==> config.mk <==
export PLATFORM = asap7
export DESIGN_NAME = game_driver
export DESIGN_NICKNAME = d
export VERILOG_FILES = /design/src/rtl/game_pkg.sv /design/src/rtl/game_sat_counter.sv /design/src/rtl/game_driver.sv
export SDC_FILE = /design/constraint.sdc
export NUM_CORES = 1
export LEC_CHECK = 0
export ABC_AREA = 1
export BUFFER_PORTS_ARGS = -buffer_cell BUFx2_ASAP7_75t_R
export CAP_MARGIN = 20
export CORE_AREA = 0.5 0.5 7.4 7.6
export CORNER = TC
export CTS_CLUSTER_SIZE = 12
export DETAILED_ROUTE_END_ITERATION = 10
export DIE_AREA = 0 0 7.9 8.1
export PLACE_DENSITY = 0.75
export SLEW_MARGIN = 40
export SYNTH_ARGS = -nofsm -noshare
export SYNTH_HDL_FRONTEND = slang
export SYNTH_SLANG_ARGS = --single-unit
==> constraint.sdc <==
# times in ps, capacitances in fF
create_clock -name clk -period 360 [get_ports clk]
set_clock_uncertainty 20 [all_clocks]
set_input_delay 108 -clock clk [delete_from_list [all_inputs] [get_ports clk]]
set_output_delay 108 -clock clk [all_outputs]
set_load 5 [all_outputs]
==> src/rtl/game_pkg.sv <==
// rtl/game_pkg.sv - shared constants and enums for the game driver slice
package game_pkg;

    localparam int COUNTER_SIZE = 4;

    typedef enum logic {
        OP_INIT = 1'b0,
        OP_RUN  = 1'b1
    } cmd_op_e;

    typedef enum logic [1:0] {
        UP1 = 2'b00,
        UP2 = 2'b01,
        DN1 = 2'b10,
        DN2 = 2'b11
    } mode_e;

    typedef enum logic [1:0] {
        IDLE = 2'b00,
        LOAD = 2'b01,
        RUN  = 2'b10,
        OVER = 2'b11
    } state_e;

endpackage

==> src/rtl/game_sat_counter.sv <==
// rtl/game_sat_counter.sv - 4-bit saturating event counter with synchronous clear
//
// Ports:
//   clk, reset : clock and synchronous active-high reset
//   clr        : clear the count to 0 at the end of this cycle
//   inc        : count one event this cycle (holds at 15)
//   count      : current count
module game_sat_counter (
    input  logic       clk,
    input  logic       reset,
    input  logic       clr,
    input  logic       inc,
    output logic [3:0] count
);

    always_ff @(posedge clk) begin
        if (reset || clr) begin
            count <= 4'd0;
        end else if (inc && count != 4'hF) begin
            count <= count + 4'd1;
        end
    end

endmodule

==> src/rtl/game_driver.sv <==
// rtl/game_driver.sv - command-driven sequencer for the game block with win/loss observation
//
// Ports:
//   clk, reset                      : clock and synchronous active-high reset
//   cmd_valid/cmd_ready             : command handshake (ready only in IDLE)
//   cmd_op, cmd_mode, cmd_value     : INIT load value or RUN mode and length
//   init, i_value, control          : drive to the game block
//   win, los, gameover, who         : status from the game block
//   busy, done, result              : progress, completion pulse, latched winner
//   obs_wins, obs_losses            : saturating win/loss counts since last clear
module game_driver
    import game_pkg::*;
#(
    parameter int COUNTER_SIZE = game_pkg::COUNTER_SIZE
) (
    input  logic                    clk,
    input  logic                    reset,
    input  logic                    cmd_valid,
    output logic                    cmd_ready,
    input  logic                    cmd_op,
    input  logic [1:0]              cmd_mode,
    input  logic [COUNTER_SIZE-1:0] cmd_value,
    output logic                    init,
    output logic [COUNTER_SIZE-1:0] i_value,
    output logic [1:0]              control,
    input  logic                    win,
    input  logic                    los,
    input  logic                    gameover,
    input  logic [1:0]              who,
    output logic                    busy,
    output logic                    done,
    output logic [1:0]              result,
    output logic [3:0]              obs_wins,
    output logic [3:0]              obs_losses
);

    state_e                  state;
    // Cycles left in RUN including the current one; 0 encodes the full 2^N span.
    logic [COUNTER_SIZE-1:0] remaining;
    logic                    last_cycle;
    logic                    obs_clr;

    assign last_cycle = (remaining == COUNTER_SIZE'(1));
    assign cmd_ready  = (state == IDLE);
    assign busy       = (state != IDLE);
    // gameover in the final RUN cycle wins over expiry, so it masks the run's done.
    assign done       = (state == LOAD) || (state == OVER) ||
                        ((state == RUN) && last_cycle && !gameover);
    assign obs_clr    = (state == LOAD) || (state == OVER);

    always_ff @(posedge clk) begin
        if (reset) begin
            state     <= IDLE;
            init      <= 1'b0;
            i_value   <= '0;
            control   <= UP1;
            result    <= 2'b00;
            remaining <= '0;
        end else begin
            case (state)
                IDLE: begin
                    if (cmd_valid) begin
                        if (cmd_op == OP_INIT) begin
                            state   <= LOAD;
                            init    <= 1'b1;
                            i_value <= cmd_value;
                        end else begin
                            state     <= RUN;
                            control   <= cmd_mode;
                            remaining <= cmd_value;
                        end
                    end
                end
                LOAD: begin
                    init  <= 1'b0;
                    state <= IDLE;
                end
                RUN: begin
                    if (gameover) begin
                        state  <= OVER;
                        result <= who;
                    end else if (last_cycle) begin
                        state <= IDLE;
                    end else begin
                        remaining <= remaining - COUNTER_SIZE'(1);
                    end
                end
                OVER: begin
                    state <= IDLE;
                end
                default: begin
                    state <= IDLE;
                end
            endcase
        end
    end

    game_sat_counter u_wins (
        .clk   (clk),
        .reset (reset),
        .clr   (obs_clr),
        .inc   ((state == RUN) && win),
        .count (obs_wins)
    );

    game_sat_counter u_losses (
        .clk   (clk),
        .reset (reset),
        .clr   (obs_clr),
        .inc   ((state == RUN) && los),
        .count (obs_losses)
    );

endmodule

# == Yosys cells after proc, flatten, opt, wreduce, memory -nomap -nowiden ==
# Cells that the tools add are included.
# op_classes
reduce_logical,21
eq_ne,12
n_mux,13
shift,0
bitwise_logic,1
magnitude_cmp,0
n_mul,0
n_div,0
add_sub_neg,3
# op_table
operator,count
4-bit two-way mux,4
3-bit AND reduction,3
4-bit by 1-bit adder with 4-bit output (second input constant),2
2-bit two-way mux,4
2-bit != test (second input constant),4
4-bit != test (second input constant),2
4-bit one-hot mux with 2 select lines,1
1-bit logical AND,6
2-bit one-hot mux with 3 select lines,1
2-bit nonzero test,3
5-bit AND reduction,1
2-bit == test (second input constant),2
4-bit by 1-bit == test with 1-bit output (second input constant),1
2-bit AND reduction,2
4-bit by 1-bit subtractor with 4-bit output (second input constant),1
1-bit logical OR,3
3-bit != test (second input constant),1
2-bit by 1-bit == test with 1-bit output (second input constant),1
2-bit zero test,1
1-bit two-way mux,2
2-bit by 1-bit != test with 1-bit output (second input constant),1
1-bit one-hot mux with 2 select lines,1
2-bit OR reduction,1
1-bit zero test,1
1-bit NOT,1
# totals
romBits,0
wordCells,58
ram_bits,0
input_bits,15
reg_bits,23
mem_count,0
latchBits,0
output_inout_bits,20

# == Depth between registers and ports, before layout ==
# Gate-level depths: netlist of run 1.
# depth
word_depth,4
ltp_mapped,8

# == Cells and area by module ==
# A second synthesis of run 1 with hierarchy kept.
# unflattened
cells_unflattened,169
area_unflattened_um2,20.237
# by_module_without_submodules
module,cells_per_inst,n_inst,seq_area_each_um2,area_each_um2
game_driver,113,1,4.374,13.064
game_sat_counter,28,2,1.166,3.587

# == Worst setup path after synthesis of run 1 ==
# OpenSTA, ideal clock, no wires.
# synth_path
path_kind,register to output
startpoint,register state[1]
endpoint,output port done
path_stages_with_launch,6
path_buffers,1
arrival_ps,190.5
setup_slack_ps,41.5
t_required_ps,232.0
cell_sequence,DFFHQNx1 -> INVx3 -> NAND2x2 -> BUFx6f -> NOR2x1 -> AO21x1
# synth_via
elab_chain_len,4
# synth_rtl
element,line_no,rtl
start: declaration,game_driver.sv:37,state_e state;
start signal: assignment,game_driver.sv:53,state <= IDLE;
start signal: assignment,game_driver.sv:64,state <= LOAD;
start signal: assignment,game_driver.sv:68,state <= RUN;
2-bit == test,game_driver.sv:48,((state == RUN) && last_cycle && !gameover);
1-bit logical AND (2 in series),game_driver.sv:48,
1-bit logical OR *,game_driver.sv:47,assign done = (state == LOAD) || (state == OVER) ||
end: declaration,game_driver.sv:31,"output logic done,"
# Mark *: on every way between the ends. The rest lies on a longest branch, timed or not.

# == Worst setup path in the final report of run 1 ==
# layout_path
startpoint,register remaining[1]
endpoint,output port done
# layout_via
elab_chain_len,4
# layout_rtl
element,line_no,rtl
start: declaration,game_driver.sv:39,logic [COUNTER_SIZE-1:0] remaining;
start signal: assignment,game_driver.sv:70,remaining <= cmd_value;
start signal: assignment,game_driver.sv:85,remaining <= remaining - COUNTER_SIZE'(1);
4-bit by 1-bit == test with 1-bit output,game_driver.sv:43,assign last_cycle = (remaining == COUNTER_SIZE'(1));
1-bit logical AND (2 in series),game_driver.sv:48,
1-bit logical OR,game_driver.sv:47,
# No other way between the ends.

==> results of run 1 <==
## per-layer routing
metal / share of wire / routed length [µm] / global-route usage
M2: 0.40 / 124 / 0.149
M3: 0.48 / 148 / 0.134
M4: 0.075 / 23 / 0.0143
M5: 0.039 / 12 / 0.0202
M6: 0 / 0 / 0
M7: 0 / 0 / 0
## area by class of cell
class,count,area [µm²]
clock buffer,4,0.423
multi-input combinational,110,11.4
timing repair buffer,43,3.27
sequential,23,6.72
fill,277,23.4
inverter,30,1.39
tap,52,1.52
## cell families after synthesis
kind of cell / after synthesis
xor+xnor: 1
compound gates: 50
buf+inv: 33
simple gates: 59
flops: 23
## registers in the layout, summed over array words and instances, names as in the netlist
signal and flops:
i_value 4, remaining 4, u_losses.count 4, u_wins.count 4, control 2, result 2
state 2, init 1
## cells in the mapped netlist
| library cell | count |
|---|---|
| AND2x2 | 1 |
| AND3x1 | 4 |
| AO21x1 | 9 |
| AOI211x1 | 2 |
| AOI21x1 | 19 |
| BUFx4f | 1 |
| BUFx6f | 2 |
| DFFHQNx1 | 23 |
| INVx1 | 27 |
| INVx2 | 2 |
| INVx3 | 1 |
| NAND2x1 | 27 |
| NAND2x2 | 3 |
| NOR2x1 | 15 |
| NOR2x2 | 5 |
| OA21x2 | 8 |
| OAI21x1 | 11 |
| OAI22x1 | 1 |
| OR3x1 | 4 |
| XOR2x2 | 1 |
## cell usage in the layout (no fill, tap or decap), drive strengths merged
master / n
AND2: 1
AND3: 4
AO21: 9
AOI21: 19
AOI211: 2
BUF: 47
DFFHQN: 23
INV: 30
NAND2: 30
NOR2: 20
OA21: 8
OAI21: 11
OAI22: 1
OR3: 4
XOR2: 1
## worst paths after layout
check | from | endpoint | slack (ps) | depth (start not counted)
worst max-delay path | remaining[1]$_SDFFE_PP0P_ | done | 8 | 6
worst min-delay path | i_value[3]$_SDFFE_PP0P_ | i_value[3]$_SDFFE_PP0P_ | 31 | 1
worst max register to register | state[1]$_SDFFE_PP0P_ | remaining[0]$_SDFFE_PP0P_ | 88 | 9
worst min register to register | i_value[3]$_SDFFE_PP0P_ | i_value[3]$_SDFFE_PP0P_ | 31 | 1
## power by group
| part | internal [µW] | total (µW) | switching (µW) |
|---|---|---|---|
| logic | 30.5 | 81.0 | 50.5 |
| registers | 84.5 | 89.5 | 4.94 |
| clock network | 20.3 | 44.3 | 24.0 |
## what timing repair did
| action | CTS | global route |
|---|---|---|
| setup buffers | 3 | 3 |
| pin swaps | 1 | 1 |
| setup endpoints to repair | 1 | 1 |
| gates resized for setup | 1 | 1 |
## metrics by stage
stage,hold WS (ps),cell area [µm²]
global route,33.9,24.7
CTS,31.7,24.4
global placement,32.8,23.7
finish,31.4,24.7
detailed placement,33.5,23.7
floorplan,31.4,19.9
==> flow_summary.yaml, run 1 <==
run_status:
  outcome: "complete, no violations"
worst_setup_path:
  path_buf_inv: 2
  cp_cell_sequence: "INVx2 > NOR2x1 > NAND2x1 > NOR2x1 > AO21x1 > BUFx2"
  crit_family: "flip-flops"
  cpMostUsedCell: "NOR2x1"
  crit_fanout: 2
  path_class: "reg2out"
  cp.arrival_ps: 224
  max_stage_delay_ps: 64
  cpMaxStageDelayCell: "DFFHQNx1"
  timing.critical_path.required_ps: 232
  startpoint_type: "flop"
  crit_path_end_kind: "output port"
logic_synthesis:
  synth_top_cell_by_area: "DFFHQNx1"
  yosys.area_share.adder: 0
  ys_seq_area_frac: 0.337
  synthCells: 166
  yosysWarnings: 1
  synth_cell_types: 20
  synth_seq_cells: 23
  synthTopCellsByArea: "DFFHQNx1 34%, NAND2x1 12%, AOI21x1 11%, NOR2x1 6.6%, OAI21x1 6.5%"
  synth_nets: 181
  synth-simple-area-share: 0.283
  synth_comb_area_leader: "simple AND/OR/NAND/NOR gates"
  yosysTopAreaCellShare: 0.337
  synth_compound_area_frac: 0.282
  syn-cell-area_um2: 19.9
  synthXorXnorAreaFrac: 0.00807
  synth_area_per_cell_um2: 0.120
sta:
  relSlewSlack: 0.713
  setup_slack_ps: 7.81
  finalCritPeriodShare: 0.978
  slew_viol_final: 0
  min_period_ps: 352
  rsz0062_at_grt: "no"
  hold_viol: 0
  finalSetupViolCount: 0
  tightest_slew_ps: 91.8
  setup_tns_ps: 0
  fmax_ghz: 2.84
floorplanning:
  start_util: 0.413
  core_area_um2: 48.1
  placementRows: 26
  dieArea_um2: 64.0
  dieHeight_um: 8.10
  ios: 35
  die_w_um: 7.90
place:
  dp_cells: 252
  io_buffers: 34
  dp.final_hpwl_um: 251
  place.gp.congestion: 0.493
  preCtsSetupSlack_ps: 37.3
cells_and_area:
  utilization: 0.513
  fin_nets: 226
  instances_no_fill: 262
  n_antenna_cell: 0
  drive_above_1_share: 0.333
  synthToLayoutAreaGrowth_pct: 24.3
cts:
  clk_latency_ps: 50
  clockBufferDepth: 2
  cts_max_level: 1
  cts_inserted_buffers: 3
  tritoncts: "done"
  cts_hold_buf: 0
  cts_sinks: 23
  clkTransAtPathRegs_ps: 43
  clockRootBuffer: "BUFx2"
global_route:
  grt_max_degree: 14
  overflow: 0
  grt_pass1_wl_um: 538
  grt_pass1_vias: 1432
  track_usage: 0.0654
detailed_routing:
  antenna_left: 0
  vias: 1403
  drc: 0
  viasPerCell: 5.35
  drt_first_pass_iters: 2
  drt_wl_total_um: 308
  drtIter0Drc: 5
  wl_per_cell_um: 1.18
power_and_ir_drop:
  p_per_area_nw_per_um2: 8700
  peakVddDrop_mv: 2.15
  finalPower_uw: 215
  p_leak_uw: 0.0207
worst_hold_path:
  min_path_type: "reg2reg"
run:
  drv_cap: 0
No activity file was read; power rests on OpenSTA's default activity.
==> run 2: changes to the inputs <==
--- a/config.mk
+++ b/config.mk
@@ -14,7 +14,7 @@
 export DETAILED_ROUTE_END_ITERATION = 10
 export DIE_AREA = 0 0 7.9 8.1
 export PLACE_DENSITY = 0.75
-export SLEW_MARGIN = 40
+export SETUP_SLACK_MARGIN = 15.0
 export SYNTH_ARGS = -nofsm -noshare
 export SYNTH_HDL_FRONTEND = slang
 export SYNTH_SLANG_ARGS = --single-unit
==> run 2 against run 1 <==
- final cell count increased by 1.5%
- non-clock buffer count is 4 higher
- combinational power rose by 4.2%
- sequential cell count unchanged
- via count rose by 2.3%
- design area increased by 1.5%
- power rose by 1.4%
- worst hold slack is essentially flat
==> flow_summary.yaml, run 2 (synthesized netlist as in run 1, its figures left out) <==
run_status:
  outcome: "complete, no violations"
floorplanning:
  ios: 35
  placementRows: 26
  dieArea_um2: 64.0
  dieHeight_um: 8.10
  die_w_um: 7.90
  core_area_um2: 48.1
  start_util: 0.413
sta:
  setup_tns_ps: 0
  slew_viol_final: 0
  rsz0062_at_grt: "yes"
  finalCritPeriodShare: 0.961
  min_period_ps: 346
  setup_slack_ps: 14.1
  finalSetupViolCount: 0
  tightest_slew_ps: 92.1
  hold_viol: 0
  relSlewSlack: 0.712
  fmax_ghz: 2.89
worst_setup_path:
  startpoint_type: "flop"
  r2r_slack_ps: 92
  path_class: "reg2out"
  reg2reg_depth: 9
  timing.rr.start: "state[0]$_SDFFE_PP0P_"
  r2r_end: "remaining[0]$_SDFFE_PP0P_"
  crit_start: "remaining[1]$_SDFFE_PP0P_"
  crit_path_end_kind: "output port"
  timing.critical_path.required_ps: 232
  crit_fanout: 2
  cp.arrival_ps: 218
global_route:
  grt_pass1_vias: 1474
  track_usage: 0.0670
  grt_max_degree: 14
  overflow: 0
  grt_pass1_wl_um: 551
cells_and_area:
  drive_above_1_share: 0.346
  layout_common_cells: "36 x BUFx2, 27 x NAND2x1, 26 x INVx1"
  synthToLayoutAreaGrowth_pct: 26.1
  nFillCells: 270
  instances_no_fill: 266
  fin_nets: 230
  n_antenna_cell: 0
  layout_commonest_cell: "BUFx2"
cts:
  tritoncts: "done"
  cts_inserted_buffers: 3
  cts_hold_buf: 0
  clockBufferDepth: 2
  cts_sinks: 23
  clkTransAtPathRegs_ps: 43
  clockRootBuffer: "BUFx2"
  clk_latency_ps: 50
  cts_max_level: 1
place:
  io_buffers: 34
  dp.final_hpwl_um: 251
  place.gp.congestion: 0.493
  preCtsSetupSlack_ps: 37.3
  dp_cells: 252
detailed_routing:
  m2_length_um: 122
  wl_per_cell_um: 1.18
  vias: 1435
  routed.top_layer: "M5"
  antenna_left: 0
  drt_wl_total_um: 314
  dr_wl_m3_um: 158
  viasPerCell: 5.39
  drtIter0Drc: 10
  drc: 0
  wl_m4_um: 22
  drt_first_pass_iters: 2
worst_hold_path:
  worstHoldPathCells: 1
  min_path_type: "reg2reg"
  min_from: "i_value[3]$_SDFFE_PP0P_"
  whs_endpoint: "i_value[3]$_SDFFE_PP0P_"
run:
  drv_cap: 0
power_and_ir_drop:
  peakVddDrop_mv: 2.20
  p_per_area_nw_per_um2: 8690
  p_leak_uw: 0.0214
## run 2: cell types whose count changed in the layout (fill, tap and decap cells not counted)
cell	previous run	this run
BUFx2	37	36
BUFx3	9	14
## run 2: how the worst max path moves through the flow
stage | to | slack (ps)
floorplan | done | 42
global placement | done | 38
detailed placement | done | 37
CTS | done | 12
global route | done | 8
finish | done | 14
## run 2: area by class of cell
class	instances	area, µm²	share of cell area
inverters	30	1.39	0.0553
flip-flops and latches	23	6.72	0.268
repair buffers	47	3.63	0.145
clock buffers	4	0.423	0.0169
multi-input cells	110	11.4	0.454
well taps	52	1.52	0.0605
## run 2: routing by layer
layer  track usage  up-vias
M1               -      621
M2           0.147      735
M3           0.142       60
M4          0.0143       19
M5          0.0202        0
M6               0        0
M7               0        -
## run 2: power breakdown
| part | internal [µW] | leakage (µW) | switching (µW) | total (µW) |
|---|---|---|---|---|
| Combinational | 32.7 | 0.0157 | 51.7 | 84.4 |
| Sequential | 84.5 | 0.00517 | 4.45 | 89.0 |
| Clock | 20.3 | 0.000512 | 24.0 | 44.3 |
## run 2: stage by stage
stage          power [µW]  utilization  instance area, µm²  hold WS, ps
3_5_place_dp          170        0.493                23.7         33.5
4_1_cts               217        0.517                24.9         31.7
6_report              218        0.521                25.1         31.4
5_1_grt               224        0.521                25.1         33.9
3_3_place_gp          169        0.493                23.7         32.8
2_1_floorplan         157            -                19.9         31.4
## run 2: what timing repair did
item                                    CTS  global route
endpoints found under the setup margin    2             1
setup buffers                             8             2
pin swaps                                 1             1
gates cloned                              0             0
resized for setup                         3             0
## run 2: worst max-delay path, cell delays in order, from the launching register on
cell	delay, ps
DFFHQNx1	64
INVx2	14
NOR2x1	15
NAND2x1	19
NOR2x1	12
AO21x1	22
BUFx3	23
==> run 3: changes to the inputs <==
--- a/config.mk
+++ b/config.mk
@@ -8,12 +8,13 @@
 export ABC_AREA = 1
 export BUFFER_PORTS_ARGS = -buffer_cell BUFx2_ASAP7_75t_R
 export CAP_MARGIN = 20
-export CORE_AREA = 0.5 0.5 7.4 7.6
+export CORE_AREA = 0.5 0.5 6.7 6.9
 export CORNER = TC
 export CTS_CLUSTER_SIZE = 12
 export DETAILED_ROUTE_END_ITERATION = 10
-export DIE_AREA = 0 0 7.9 8.1
-export PLACE_DENSITY = 0.75
+export DIE_AREA = 0 0 7.2 7.4
+export GPL_TIMING_DRIVEN = 0
+export PLACE_DENSITY = 0.88
 export SETUP_SLACK_MARGIN = 15.0
 export SYNTH_ARGS = -nofsm -noshare
 export SYNTH_HDL_FRONTEND = slang
==> run 3 against run 2 <==
- maximum frequency decreased by 0.64%
- via count increased by 1.1%
- first-iteration DRC count increased by 20%
- worst hold slack improved by 0.37 ps
- clock-buffer cell count unchanged
- critical endpoint unchanged
- largest power group unchanged
- non-clock buffer count increased by 5
- sequential cell count unchanged
- die area decreased by 17%
==> flow_summary.yaml, run 3 (synthesized netlist as in run 1, its figures left out) <==
global_route:
  grt_pass1_wl_um: 576
  track_usage: 0.0857
  grt_use_m4: 0.0218
  grt_max_degree: 13
  overflow: 0
  grt_pass1_vias: 1457
  use_m3: 0.191
  gr-max-usage-layer: "M3"
  grtUsagem2: 0.172
floorplanning:
  dieArea_um2: 53.3
  core_area_um2: 38.2
  dieHeight_um: 7.40
  start_util: 0.520
  placementRows: 23
  die_w_um: 7.20
  ios: 35
cts:
  cts_max_level: 1
  cts_sinks: 23
  cts_inserted_buffers: 3
  clockBufferDepth: 2
  tritoncts: "done"
  cts_hold_buf: 0
  clkTransAtPathRegs_ps: 39
  clk_latency_ps: 48
  clockRootBuffer: "BUFx2"
cells_and_area:
  instances_no_fill: 265
  drive_above_1_share: 0.361
  layout_common_cells: "36 x BUFx2, 27 x NAND2x1, 26 x INVx1"
  fin_nets: 235
  regArea_um2: 6.72
  n_antenna_cell: 0
  utilization: 0.663
  multiInputGateArea_um2: 11.4
  nFillCells: 203
  layout_commonest_cell: "BUFx2"
  synthToLayoutAreaGrowth_pct: 27.6
sta:
  setup_tns_ps: 0
  tightest_slew_ps: 90.0
  finalCritPeriodShare: 0.967
  finalSetupViolCount: 0
  fmax_ghz: 2.87
  hold_viol: 0
  slew_viol_final: 0
  min_period_ps: 348
  rsz0062_at_grt: "yes"
  relSlewSlack: 0.719
worst_setup_path:
  max_stage_delay_ps: 65
  reg2reg_depth: 7
  crit_fanout: 2
  timing.rr.start: "state[0]$_SDFFE_PP0P_"
  crit_family: "flip-flops"
  crit_start: "remaining[1]$_SDFFE_PP0P_"
  r2r_end: "u_losses.count[1]$_SDFFE_PP0P_"
  cp.arrival_ps: 220
  timing.critical_path.required_ps: 232
  cpMostUsedCell: "NOR2x1"
  r2r_slack_ps: 90
  path_class: "reg2out"
  crit_path_end_kind: "output port"
  startpoint_type: "flop"
  cpMaxStageDelayCell: "DFFHQNx1"
  path_buf_inv: 2
  cp_cell_sequence: "INVx2 > NOR2x1 > NAND2x1 > NOR2x1 > AO21x1 > BUFx3"
worst_hold_path:
  min_path_type: "reg2reg"
  worstHoldPathCells: 1
  min_from: "control[1]$_SDFFE_PP0P_"
  whs_endpoint: "control[1]$_SDFFE_PP0P_"
detailed_routing:
  drtIter0Drc: 12
  vias: 1451
  drt_first_pass_iters: 2
  wl_per_cell_um: 1.22
  drt_wl_total_um: 323
  antenna_left: 0
  viasPerCell: 5.48
  drc: 0
run:
  drv_cap: 0
power_and_ir_drop:
  p_leak_uw: 0.0224
  p_per_area_nw_per_um2: 8390
  peakVddDrop_mv: 2.70
place:
  io_buffers: 33
  place.gp.congestion: 0.495
  dp_cells: 245
  dp.final_hpwl_um: 246
run_status:
  outcome: "complete, no violations"
## run 3: cell count changes in the layout (fill, tap and decap cells not counted), sizes merged
cell,delta
BUF,+5
## run 3: timing repair
action | in CTS | in global routing
setup buffers | 13 | 3
gates resized for setup | 3 | 0
endpoints found under the setup margin | 1 | 2
pin swaps | 2 | 1
## run 3: worst register-to-register path, stage by stage, from the launching register on
cell and delay, ps:
DFFHQNx1 61, BUFx6f 21, BUFx3 20, BUFx3 23, AND3x1 41, OAI21x1 27
AO21x1 30, AOI21x1 12
## run 3: layout make-up
class | instances | share of cell area
Multi-Input combinational cell | 110 | 0.449
Sequential cell | 23 | 0.265
Timing Repair Buffer | 49 | 0.151
Inverter | 30 | 0.0546
Tap cell | 46 | 0.0529
Buffer | 3 | 0.0161
Clock buffer | 4 | 0.0115
## run 3: worst max-delay path by stage
stage,end,slack (ps),cells past startpoint
6_report,done,12,6
2_1_floorplan,done,42,5
3_5_place_dp,done,15,6
3_3_place_gp,done,18,6
4_1_cts,done,11,6
5_1_grt,done,3,6
## run 3: where the power goes
part / switching [µW] / internal [µW] / total [µW]
sequential: 4.57 / 84.5 / 89.1
clock: 23.1 / 11.4 / 34.5
combinational: 52.6 / 36.5 / 89.1
total: 80.2 / 132 / 213
## run 3: metrics by stage
| step | hold slack, ps | instance area (µm²) | total power (µW) | worst slack [ps] |
|---|---|---|---|---|
| floorplan | 31.4 | 19.9 | 157 | 41.5 |
| global placement | 32.7 | 23.6 | 170 | 17.9 |
| detailed placement | 33.3 | 23.6 | 170 | 15.4 |
| CTS | 31.9 | 25.1 | 211 | 11.3 |
| global route | 34.3 | 25.4 | 219 | 2.98 |
| finish | 31.8 | 25.4 | 213 | 11.9 |
## run 3: layer usage
layer	vias up	wire length, µm
M1	631	-
M2	738	122
M3	60	167
M4	22	19
M5	0	14
M6	0	0
M7	-	0
